===== config.mk =====
export PLATFORM = asap7
export DESIGN_NAME = video_timing_gen
export DESIGN_NICKNAME = d
export VERILOG_FILES = /design/src/rtl/video_timing_gen.sv
export SDC_FILE = /design/constraint.sdc
export NUM_CORES = 1
export LEC_CHECK = 0
export BUFFER_PORTS_ARGS = -buffer_cell BUFx2_ASAP7_75t_R
export CORE_MARGIN = 1
export CORE_UTILIZATION = 62
export CORNER = TC
export DETAILED_ROUTE_END_ITERATION = 8
export HOLD_SLACK_MARGIN = 6.0
export PLACE_DENSITY = 0.85
export RECOVER_POWER = 50
export SLEW_MARGIN = 20
export SYNTH_ARGS = -nofsm -noshare
export SYNTH_HDL_FRONTEND = slang
export SYNTH_SLANG_ARGS = --single-unit

===== constraint.sdc =====
# times in ps, capacitances in fF
create_clock -name clock -period 1430 [get_ports clock]
set_clock_uncertainty 20 [all_clocks]
set_input_delay 71.5 -clock clock [delete_from_list [all_inputs] [get_ports clock]]
set_output_delay 71.5 -clock clock [all_outputs]
set_load 3 [all_outputs]

===== src/rtl/video_timing_gen.sv =====
// Raster timing generator: hCount/vCount, syncs and line/frame strobes from shadowed runtime timing.
// Optional VTG_FRAME_COUNT_EN adds a 16-bit frameCount output.
module video_timing_gen #(
  parameter int busWidth = 11
) (
  input  logic                clock,
  input  logic                resetN,
  input  logic                enable,
  input  logic [busWidth-1:0] resHorizontal,
  input  logic [busWidth-1:0] hFrontPorch,
  input  logic [busWidth-1:0] hSyncWidth,
  input  logic [busWidth-1:0] hBackPorch,
  input  logic [busWidth-1:0] resVertical,
  input  logic [busWidth-1:0] vFrontPorch,
  input  logic [busWidth-1:0] vSyncWidth,
  input  logic [busWidth-1:0] vBackPorch,
  input  logic                hSyncPol,
  input  logic                vSyncPol,
  output logic [busWidth-1:0] hCount,
  output logic [busWidth-1:0] vCount,
  output logic                hSync,
  output logic                vSync,
  output logic                lineStart,
  output logic                frameStart,
  output logic                configError
`ifdef VTG_FRAME_COUNT_EN
  ,
  output logic [15:0]         frameCount
`endif
);
  localparam int TW = busWidth + 2;
  localparam logic [TW-1:0] MaxTot = TW'(1 << busWidth);

  typedef enum logic [1:0] {IDLE, RUN, ERR} state_t;
  typedef struct packed {
    logic [busWidth-1:0] hRes, hFp, hSw, hBp, vRes, vFp, vSw, vBp;
    logic hPol, vPol;
  } cfg_t;

  state_t              state, nState;
  cfg_t                shadow, live, nCfg;
  logic [TW-1:0]       hTot, vTot, liveHTot, liveVTot;
  logic [TW-1:0]       nHStart, nHEnd, nVStart, nVEnd;
  logic                liveValid, capture, lastH, lastV;
  logic                hAct, vAct, nHAct, nVAct, nLine, nFrame;
  logic                hPolEff, vPolEff;
  logic [busWidth-1:0] nH, nV;

  function automatic logic [TW-1:0] ext(input logic [busWidth-1:0] x);
    return {2'b00, x};
  endfunction

  assign live = '{hRes: resHorizontal, hFp: hFrontPorch, hSw: hSyncWidth, hBp: hBackPorch,
                  vRes: resVertical, vFp: vFrontPorch, vSw: vSyncWidth, vBp: vBackPorch,
                  hPol: hSyncPol, vPol: vSyncPol};

  assign hTot     = ext(shadow.hRes) + ext(shadow.hFp) + ext(shadow.hSw) + ext(shadow.hBp);
  assign vTot     = ext(shadow.vRes) + ext(shadow.vFp) + ext(shadow.vSw) + ext(shadow.vBp);
  assign liveHTot = ext(live.hRes) + ext(live.hFp) + ext(live.hSw) + ext(live.hBp);
  assign liveVTot = ext(live.vRes) + ext(live.vFp) + ext(live.vSw) + ext(live.vBp);
  assign liveValid = (liveHTot <= MaxTot) && (liveVTot <= MaxTot) &&
                     (liveHTot >= TW'(2)) && (liveVTot >= TW'(1));

  assign lastH = (ext(hCount) == hTot - TW'(1));
  assign lastV = (ext(vCount) == vTot - TW'(1));

  always_ff @(posedge clock or negedge resetN)
    if (!resetN) state <= IDLE;
    else         state <= nState;

  // Next raster position and the config that will govern it; outputs are
  // then registered from these so syncs/strobes line up with the counters.
  always_comb begin
    nState  = state;
    capture = 1'b0;
    nH      = '0;
    nV      = '0;
    case (state)
      IDLE: capture = enable;
      ERR:  capture = 1'b1;
      RUN: begin
        if (lastH) begin
          if (lastV) capture = 1'b1;
          else       nV = vCount + 1'b1;
        end else begin
          nH = hCount + 1'b1;
          nV = vCount;
        end
      end
      default: nState = IDLE;
    endcase
    if (capture) nState = liveValid ? RUN : ERR;
    if (!enable) begin
      nState  = IDLE;
      capture = 1'b0;
    end
    nCfg = capture ? live : shadow;
    if (nState != RUN) begin
      nH = '0;
      nV = '0;
    end
    nLine  = (nState == RUN) && (nH == '0);
    nFrame = nLine && (nV == '0);
  end

  assign nHStart = ext(nCfg.hRes) + ext(nCfg.hFp);
  assign nHEnd   = nHStart + ext(nCfg.hSw);
  assign nVStart = ext(nCfg.vRes) + ext(nCfg.vFp);
  assign nVEnd   = nVStart + ext(nCfg.vSw);
  assign nHAct   = (nState == RUN) && (ext(nH) >= nHStart) && (ext(nH) < nHEnd);
  assign nVAct   = (nState == RUN) && (ext(nV) >= nVStart) && (ext(nV) < nVEnd);

  always_ff @(posedge clock or negedge resetN)
    if (!resetN) begin
      shadow      <= '0;
      hCount      <= '0;
      vCount      <= '0;
      hAct        <= 1'b0;
      vAct        <= 1'b0;
      lineStart   <= 1'b0;
      frameStart  <= 1'b0;
      configError <= 1'b0;
    end else begin
      if (capture) shadow <= live;
      hCount      <= nH;
      vCount      <= nV;
      hAct        <= nHAct;
      vAct        <= nVAct;
      lineStart   <= nLine;
      frameStart  <= nFrame;
      configError <= (nState == ERR);
    end

  // Idle has no captured polarity yet, so inactive level follows the live input.
  assign hPolEff = (state == IDLE) ? hSyncPol : shadow.hPol;
  assign vPolEff = (state == IDLE) ? vSyncPol : shadow.vPol;
  assign hSync   = hAct ? hPolEff : ~hPolEff;
  assign vSync   = vAct ? vPolEff : ~vPolEff;

`ifdef VTG_FRAME_COUNT_EN
  logic wrap;
  assign wrap = (state == RUN) && enable && lastH && lastV;

  always_ff @(posedge clock or negedge resetN)
    if (!resetN)      frameCount <= '0;
    else if (!enable) frameCount <= '0;
    else if (wrap)    frameCount <= frameCount + 16'd1;
`endif

endmodule


==> results of run 1 <==
[Yosys cell counts (5+ instances only)]
cell | number | area share
INVx1 | 250 | 0.051
XNOR2x2 | 144 | 0.11
AO21x1 | 124 | 0.051
DFFASRHQNx1 | 118 | 0.21
FAx1 | 99 | 0.095
NAND2x1 | 92 | 0.038
NOR2x1 | 77 | 0.032
OR3x1 | 68 | 0.028
AND2x2 | 67 | 0.028
AND3x1 | 67 | 0.028
MAJx2 | 64 | 0.039
BUFx2 | 59 | 0.020
XOR2x2 | 41 | 0.031
OR2x2 | 39 | 0.016
OA21x2 | 38 | 0.018
AND4x1 | 34 | 0.016
OA211x2 | 30 | 0.016
AOI21x1 | 27 | 0.015
OAI21x1 | 26 | 0.014
OR4x1 | 21 | 0.010
AOI211x1 | 17 | 0.014
AO221x1 | 15 | 0.010
NOR3x1 | 12 | 0.0090
AND5x1 | 11 | 0.0060
NAND3x1 | 11 | 0.0083
AO31x2 | 10 | 0.011
AO32x1 | 10 | 0.0055
OA22x2 | 10 | 0.0068
OA31x2 | 10 | 0.010
AO211x2 | 9 | 0.0099
BUFx3 | 9 | 0.0037
OR5x1 | 8 | 0.0044
XNOR2x1 | 8 | 0.0066
AOI22x1 | 7 | 0.0048
AO22x1 | 5 | 0.0031
AOI221x1 | 5 | 0.0048
[state kept, by name, summed over array words and instances (netlist names)]
register     flops
hCount          11
vAct             1
vCount          11
shadow          90
hAct             1
configError      1
state            1
frameStart       1
lineStart        1
[layout make-up]
type	count	area (um^2)	share of cell area
Clock buffer	21	3.92	0.0166
Clock inverter	10	0.875	0.00371
Inverter	250	10.9	0.0463
Multi-Input combinational cell	1224	152	0.642
Sequential cell	118	44.7	0.189
Tap cell	136	3.97	0.0168
Tie cell	118	5.16	0.0219
Timing Repair Buffer	201	14.9	0.0631
[worst register-to-register path: cells and delay by family (launching register included)]
kind / cells / stage delay, ps
buffers and inverters: 5 / 138
AOI/OAI and AO/OA: 5 / 131
xor gates and xnor gates: 3 / 101
adders and majority gates: 11 / 447
DFF: 1 / 86
and+or+nand+nor: 9 / 412
[per-layer routing]
layer | vias to the layer above | track usage
M3 | 1590 | 0.264
M2 | 8962 | 0.345
M5 | 4 | 0.0233
M6 | 0 | 0
M1 | 5834 | -
M4 | 107 | 0.0455
M7 | - | 0
[path summary, 6_finish.rpt]
kind                       depth (start not counted)                      to  slack [ps]
min reg2reg                                        2   shadow[0]$_DFFE_PN0P_          59
max in group asynchronous                          3    shadow[75]$_DFF_PN0_        1114
min                                                3  shadow[52]$_DFFE_PN0P_           8
max reg2reg                                       33          vAct$_DFF_PN0_          87
max                                               33          vAct$_DFF_PN0_          87
min in group asynchronous                          2    frameStart$_DFF_PN0_          38
[power breakdown]
part           total, mW  internal [mW]  switching, mW
Combinational       1.08          0.530          0.554
Sequential         0.111         0.0949         0.0156
Clock              0.106         0.0593         0.0462
Total               1.30          0.684          0.616
[logic make-up after synthesis]
| kind of cell | after synthesis | share of synthesized area |
|---|---|---|
| simple gates | 508 | 0.223 |
| compound gates | 360 | 0.208 |
| buf+inv | 322 | 0.0779 |
| xor+xnor | 193 | 0.146 |
| fa+ha+maj | 163 | 0.134 |
| flops | 118 | 0.210 |
| other cells | 1 | 0.000205 |
[per-stage QoR]
stage	power [mW]	setup WS (ps)	instances	util	hold WS [ps]
final	1.30	86.6	2078	0.696	8.41
after global routing	1.34	38.9	2078	0.696	6.09
after CTS	1.29	104	2072	0.695	6.31
after detailed placement	1.18	110	1975	0.667	58.6
after global placement	1.17	139	1975	0.667	56.8
after floorplan	1.08	122	1782	-	30.3
==> impl_metrics.env, run 1 <==
export IMPL_status="completed"
export IMPL_ir_drop_mv=2.83
export IMPL_crit_family="adder cells"
export IMPL_route_m4_wl_um=856
export IMPL_tns_ps=0
export IMPL_placed_area_um2=226
export IMPL_drv_slew=0
export IMPL_routed_wl_m3_um=2260
export IMPL_fillerInstances=1669
export IMPL_synthDistinctLibCells=48
export IMPL_dp_hpwl_um=3950
export IMPL_portBuffers=119
export IMPL_clock_sink_count=118
export IMPL_critical_path_arrival_ps=1400
export IMPL_layout_cells_most_common="INVx1"
export IMPL_cts_tree="done"
export IMPL_cpPeakStageDelay_ps=105
export IMPL_drt_pass1_iterations=4
export IMPL_worst_path_buf_inv=5
export IMPL_ys_seq_area_frac=0.210
export IMPL_drc=0
export IMPL_clk_path_buf_depth=2
export IMPL_worstPathRequired_ps=1486
export IMPL_grt_ovfl_total=0
export IMPL_initial_core_util=0.628
export IMPL_finalSetupViolCount=0
export IMPL_cts_htree_levels=4
export IMPL_max_cap_violations=0
export IMPL_final_cell_mix="250 x INVx1, 194 x BUFx2, 144 x XNOR2x2"
export IMPL_m2_length_um=1630
export IMPL_rsz0062_at_grt="false"
export IMPL_p_leak_nw=160
export IMPL_syn_area_um2=213
export IMPL_cts_setup_buffers=0
export IMPL_crit_slowest_cell="FAx1"
export IMPL_pwr_density_cell_nw_per_um2=5510
export IMPL_fp_row_count=68
export IMPL_grtUsageTotal=0.138
export IMPL_coreArea_um2=339
export IMPL_grt_pass1_vias=14702
export IMPL_min_from="hBackPorch[6]"
export IMPL_hold_class="in2reg"
export IMPL_cp_common_cell="FAx1"
export IMPL_yosys_warnings=1
export IMPL_crit_start="shadow[57]$_DFF_PN0_"
export IMPL_layout_drive_gt1_share=0.366
export IMPL_crit_path_start_kind="flop"
export IMPL_worstMarginPinSlew_ps=293
export IMPL_syn_to_final_growth_pct=10.9
export IMPL_top_layer_used="M6"
export IMPL_synth_cells=1665
export IMPL_grt_max_degree=75
export IMPL_max_freq_ghz=0.744
export IMPL_slew_headroom=0.0847
export IMPL_synth_ff_type="DFFASRHQNx1"
export IMPL_worstSkewPairLatency_ps=86
export IMPL_die_w_um=20.5
export IMPL_pin_count=120
export IMPL_grt_first_pass_wirelength_um=7560
export IMPL_synthArstFlopShare=1.00
export IMPL_drtIter0Drc=523
export IMPL_hold_buffers=66
export IMPL_die_area_um2=422
export IMPL_cts_made_buffers=17
export IMPL_chipHeight_um=20.5
export IMPL_layout_min_cycle_time_ps=1343
export IMPL_layout_nets=2122
export IMPL_ys_ff_latch=118
export IMPL_cts_resized=0
export IMPL_drt_wl_total_um=4850
export IMPL_vias_per_cell=7.94
export IMPL_hold_violations=0
export IMPL_cts_root_buffer="BUFx4"
export IMPL_r2r_start="shadow[57]$_DFF_PN0_"
export IMPL_antennaDiodeCount=0
export IMPL_criticalPathCategory="reg2reg"
export IMPL_crit_fanout=74
export IMPL_stdcell_area_um2=236
export IMPL_syn_avg_cell_area_um2=0.128
export IMPL_place_gp_congestion=0.629
export IMPL_post_drt_wl_per_cell_um=2.34
export IMPL_ant_nets=0
export IMPL_crit_path_end_kind="flop"
export IMPL_vias=16497
export IMPL_cts_reportedPaths_clkPinSlew_ps=16
export IMPL_fin_crit_sh=0.939
Power figures use the tool's default switching activity.
==> run 2, diff against run 1 <==
--- a/config.mk
+++ b/config.mk
@@ -10,6 +10,7 @@
 export CORE_UTILIZATION = 62
 export CORNER = TC
 export DETAILED_ROUTE_END_ITERATION = 8
+export GPL_TIMING_DRIVEN = 0
 export HOLD_SLACK_MARGIN = 6.0
 export PLACE_DENSITY = 0.85
 export RECOVER_POWER = 50
==> run 2 against run 1 <==
Compared with the run above: critical path depth is 5 higher; final area grew 2.8%; first-iteration DRC count fell by 7.8%; clock power barely moved; total power rose by 3.2%; cell count grew 3.8%; largest power group unchanged.
==> impl_metrics.env, run 2 (synthesis results as in run 1) <==
export IMPL_status="completed"
export IMPL_grt_max_degree=42
export IMPL_clkPwrFrac=0.081
export IMPL_max_cap_violations=0
export IMPL_worstSkewPairLatency_ps=87
export IMPL_crit_slowest_cell="DFFASRHQNx1"
export IMPL_finalSetupViolCount=0
export IMPL_cp_common_cell="FAx1"
export IMPL_cts_made_buffers=17
export IMPL_p_leak_nw=168
export IMPL_antennaDiodeCount=0
export IMPL_ir_drop_mv=2.30
export IMPL_grt_pass1_vias=15439
export IMPL_chipHeight_um=20.5
export IMPL_cts_reportedPaths_clkPinSlew_ps=17
export IMPL_pwr_density_cell_nw_per_um2=5530
export IMPL_drtIter0Drc=482
export IMPL_cpPeakStageDelay_ps=77
export IMPL_vias=17047
export IMPL_crit_fanout=10
export IMPL_hold_slack_ps=9.37
export IMPL_drc=0
export IMPL_pin_count=120
export IMPL_largestRegisters="shadow (90), hCount (11), vCount (11)"
export IMPL_drv_slew=0
export IMPL_clk_path_buf_depth=2
export IMPL_worstPathRequired_ps=1488
export IMPL_critical_path_arrival_ps=1447
export IMPL_die_area_um2=422
export IMPL_drt_wl_total_um=5250
export IMPL_slew_headroom=0.357
export IMPL_layout_min_cycle_time_ps=1389
export IMPL_layout_nets=2201
export IMPL_grt_first_pass_wirelength_um=8020
export IMPL_seqPwrFrac=0.082
export IMPL_hold_violations=0
export IMPL_p_comb_frac=0.836
export IMPL_fin_crit_sh=0.971
export IMPL_p_sw_frac=0.473
export IMPL_place_gp_congestion=0.634
export IMPL_fin_cells=2158
export IMPL_fin_util=0.716
export IMPL_layout_drive_gt1_share=0.391
export IMPL_syn_to_final_growth_pct=14.0
export IMPL_coreArea_um2=339
export IMPL_crit_path_start_kind="flop"
export IMPL_criticalPathCategory="reg2reg"
export IMPL_vias_per_cell=7.90
export IMPL_stdcell_area_um2=243
export IMPL_placed_area_um2=232
export IMPL_layout_setup_ws_ps=41.2
export IMPL_p_switching_uw=635
export IMPL_cts_htree_levels=4
export IMPL_portBuffers=119
export IMPL_ant_nets=0
export IMPL_post_drt_wl_per_cell_um=2.43
export IMPL_dp_cells=2040
export IMPL_pre_cts_ws_ps=-39.6
export IMPL_worstMarginPinSlew_ps=206
export IMPL_cts_tree="done"
export IMPL_dp_hpwl_um=4370
export IMPL_top_register="shadow"
export IMPL_grtUsageTotal=0.149
export IMPL_initial_core_util=0.628
export IMPL_grt_ovfl_total=0
export IMPL_fp_row_count=68
export IMPL_cts_root_buffer="BUFx4"
export IMPL_largest_reg_flops=90
export IMPL_drt_pass1_iterations=4
export IMPL_die_w_um=20.5
export IMPL_crit_path_end_kind="flop"
export IMPL_rsz0062_at_grt="false"
export IMPL_clock_sink_count=118
export IMPL_p_int_uw=707
export IMPL_layout_cells_most_common="INVx1"
export IMPL_hold_class="in2reg"
export IMPL_final_cell_mix="250 x INVx1, 249 x BUFx2, 144 x XNOR2x2"
export IMPL_max_freq_ghz=0.720
==> run 2: worst paths after layout <==
check                                       start                    end  slack, ps  depth (start not counted)
min reg2reg                 shadow[0]$_DFFE_PN0P_  shadow[0]$_DFFE_PN0P_         59                          2
max in group asynchronous                  resetN   shadow[13]$_DFF_PN0_       1098                          6
min in group asynchronous                  resetN   frameStart$_DFF_PN0_         30                          4
max reg2reg                shadow[47]$_DFFE_PN0P_         vAct$_DFF_PN0_         41                         38
min                               hFrontPorch[10]   shadow[78]$_DFF_PN0_          9                          3
max                        shadow[47]$_DFFE_PN0P_         vAct$_DFF_PN0_         41                         38
==> run 2: what timing repair did <==
action / CTS / global route
endpoints found under the setup margin: 2 / 2
gates resized for setup: 0 / 4
pin swaps: 8 / 2
hold endpoints to repair: 65 / 14
setup buffers: 13 / 2
hold buffers: 58 / 14
==> run 2: critical path: cells and delay by family, from the launching register on <==
family / cells / cell delay (ps)
compound gates: 5 / 139
xor+xnor: 5 / 180
fa+ha+maj: 11 / 424
buf+inv: 9 / 248
flops: 1 / 77
simple gates: 8 / 281
==> run 2: metal layers <==
metal | up-vias | track usage | wire, um | part of all wire
M2 | 9235 | 0.351 | 1660 | 0.32
M7 | - | 0 | 0 | 0
M3 | 1655 | 0.295 | 2530 | 0.48
M6 | 0 | 0 | 9 | 0.0017
M5 | 8 | 0.0345 | 156 | 0.030
M4 | 153 | 0.0466 | 898 | 0.17
M1 | 5996 | - | - | -
==> run 2: power groups by stage <==
stage | combinational [mW] | clock (mW) | sequential, mW
5_1_grt | 1.16 | 0.112 | 0.111
3_5_place_dp | 1.09 | 0 | 0.112
6_report | 1.12 | 0.109 | 0.110
4_1_cts | 1.11 | 0.109 | 0.110
3_3_place_gp | 1.07 | 0 | 0.111
2_1_floorplan | 0.974 | 0 | 0.109
==> run 2: cell type report <==
type | count | area, um^2
multi-input combinational | 1224 | 152
tie | 118 | 5.16
inverter | 250 | 10.9
buffer | 71 | 5.66
tap | 136 | 3.97
fill | 1619 | 96.3
timing repair buffer | 209 | 15.5
clock buffer | 20 | 3.92
clock inverter | 12 | 1.34
sequential | 118 | 44.7
==> run 2: through the flow <==
stage / power (mW) / setup TNS (ps)
2_1_floorplan: 1.08 / 0
3_3_place_gp: 1.18 / -28.5
3_5_place_dp: 1.20 / -50.7
4_1_cts: 1.33 / 0
5_1_grt: 1.38 / 0
6_report: 1.34 / 0
==> run 3, diff against run 2 <==
--- a/config.mk
+++ b/config.mk
@@ -6,7 +6,7 @@
 export NUM_CORES = 1
 export LEC_CHECK = 0
 export BUFFER_PORTS_ARGS = -buffer_cell BUFx2_ASAP7_75t_R
-export CORE_MARGIN = 1
+export CORE_MARGIN = 0.5
 export CORE_UTILIZATION = 62
 export CORNER = TC
 export DETAILED_ROUTE_END_ITERATION = 8
==> run 3 against run 2 <==
Compared with the run above: non-clock buffer count fell by 4; combinational power barely moved; cell count fell by 0.23%; core utilization fell by 0.12 points; critical path type unchanged; largest power group unchanged.
==> impl_metrics.env, run 3 (synthesis results as in run 1) <==
export IMPL_grt_ovfl_total=0
export IMPL_cp_common_cell="FAx1"
export IMPL_cts_made_buffers=17
export IMPL_vias_per_cell=7.89
export IMPL_chipHeight_um=19.5
export IMPL_place_gp_congestion=0.628
export IMPL_criticalPathCategory="reg2reg"
export IMPL_fin_crit_sh=0.968
export IMPL_grtUsageTotal=0.164
export IMPL_slew_headroom=0.320
export IMPL_dp_hpwl_um=4270
export IMPL_coreArea_um2=339
export IMPL_p_leak_nw=168
export IMPL_rr_worst_depth=35
export IMPL_layout_cells_most_common="BUFx2"
export IMPL_min_from="vFrontPorch[10]"
export IMPL_top_register="shadow"
export IMPL_cts_reportedPaths_clkPinSlew_ps=15
export IMPL_clk_path_buf_depth=2
export IMPL_pin_count=120
export IMPL_crit_path_end_kind="flop"
export IMPL_layout_min_cycle_time_ps=1384
export IMPL_cts_tree="done"
export IMPL_grt_max_degree=47
export IMPL_worstMarginPinSlew_ps=218
export IMPL_status="completed"
export IMPL_fin_cells=2153
export IMPL_p_total_mw=1.34
export IMPL_critical_path_arrival_ps=1441
export IMPL_layout_drive_gt1_share=0.389
export IMPL_r2r_slack_ps=46
export IMPL_worstPathRequired_ps=1487
export IMPL_rsz0062_at_grt="false"
export IMPL_r2r_start="shadow[50]$_DFFE_PN0P_"
export IMPL_syn_to_final_growth_pct=13.8
export IMPL_drt_pass1_iterations=6
export IMPL_drv_slew=0
export IMPL_die_area_um2=381
export IMPL_final_cell_mix="251 x BUFx2, 250 x INVx1, 144 x XNOR2x2"
export IMPL_ir_drop_mv=2.99
export IMPL_post_drt_wl_per_cell_um=2.41
export IMPL_layout_nets=2197
export IMPL_vias=16980
export IMPL_drt_wl_total_um=5200
export IMPL_finalSetupViolCount=0
export IMPL_cts_root_buffer="BUFx4"
export IMPL_antennaDiodeCount=0
export IMPL_cts_htree_levels=4
export IMPL_max_cap_violations=0
export IMPL_dp_cells=2040
export IMPL_hold_violations=0
export IMPL_grt_pass1_vias=15542
export IMPL_min_to="shadow[34]$_DFF_PN0_"
export IMPL_fp_row_count=68
export IMPL_largest_reg_flops=90
export IMPL_ant_nets=0
export IMPL_clock_sink_count=118
export IMPL_hold_class="in2reg"
export IMPL_die_w_um=19.5
export IMPL_min_path_cells=3
export IMPL_cpPeakStageDelay_ps=119
export IMPL_crit_slowest_cell="FAx1"
export IMPL_initial_core_util=0.628
export IMPL_largestRegisters="shadow (90), hCount (11), vCount (11)"
export IMPL_portBuffers=119
export IMPL_max_freq_ghz=0.723
export IMPL_pwr_density_cell_nw_per_um2=5510
export IMPL_crit_path_start_kind="flop"
export IMPL_crit_fanout=19
export IMPL_r2r_end="vAct$_DFF_PN0_"
export IMPL_grt_first_pass_wirelength_um=7940
export IMPL_drc=0
export IMPL_drtIter0Drc=348
export IMPL_worstSkewPairLatency_ps=87
-- run 3: cell count changes in the layout (fill, tap and decap cells not counted), moves of 2 or more --
cell    previous run  this run
BUFx3             25        21
INVx6              2         0
BUFx8              2         4
BUFx10            17        19
INVx5              3         0
BUFx2            249       251
-- run 3: routing by layer --
metal | GRT usage | wire length [um] | share of wire
M7 | 0 | 0 | 0
M6 | 0 | 0 | 0
M5 | 0.0350 | 142 | 0.027
M4 | 0.0532 | 900 | 0.17
M3 | 0.324 | 2490 | 0.48
M2 | 0.395 | 1660 | 0.32
-- run 3: how the worst max path moves through the flow --
stage                                start        endpoint  cells past startpoint
floorplan           shadow[46]$_DFFE_PN0P_  vAct$_DFF_PN0_                     38
global placement    shadow[49]$_DFFE_PN0P_  vAct$_DFF_PN0_                     36
detailed placement  shadow[49]$_DFFE_PN0P_  vAct$_DFF_PN0_                     36
CTS                 shadow[47]$_DFFE_PN0P_  vAct$_DFF_PN0_                     38
global route        shadow[47]$_DFFE_PN0P_  vAct$_DFF_PN0_                     37
finish              shadow[50]$_DFFE_PN0P_  vAct$_DFF_PN0_                     35
-- run 3: critical path: cells and delay by family (launching register included) --
family,cells,cell delay (ps)
fa+ha+maj,10,405
buf+inv,9,276
simple gates,6,233
compound gates,6,192
xor+xnor,4,154
flops,1,75
-- run 3: layout make-up --
type                            instances  area [um^2]
Multi-Input combinational cell       1224          152
Fill cell                            1652         96.7
Sequential cell                       118         44.7
Timing Repair Buffer                  205         15.1
Inverter                              250         10.9
Buffer                                 71         5.63
Tie cell                              118         5.16
Clock buffer                           26         4.83
Tap cell                              136         3.97
Clock inverter                          5        0.408
-- run 3: timing repair --
action	in CTS	in global routing
gates resized for setup	1	2
hold endpoints to repair	62	12
setup endpoints to repair	2	2
pin swaps	6	1
hold buffers	60	12
setup buffers	11	0
-- run 3: metrics by stage --
stage,instance area [um^2],setup TNS [ps],hold slack (ps),worst slack (ps),util
after global routing,242,0,6.24,5.87,0.715
after global placement,231,-27.7,57.9,-27.7,0.680
after CTS,242,0,6.04,8.92,0.715
after floorplan,218,0,30.3,122,-
final,242,0,9.81,46.1,0.715
after detailed placement,232,-44.6,57.7,-37.4,0.684
-- run 3: power breakdown --
group          internal [mW]  leakage, nW  switching [mW]  total [mW]
Combinational          0.547          140           0.565        1.11
Clock                 0.0696         7.50          0.0430       0.113
Sequential            0.0949         19.8          0.0153       0.110
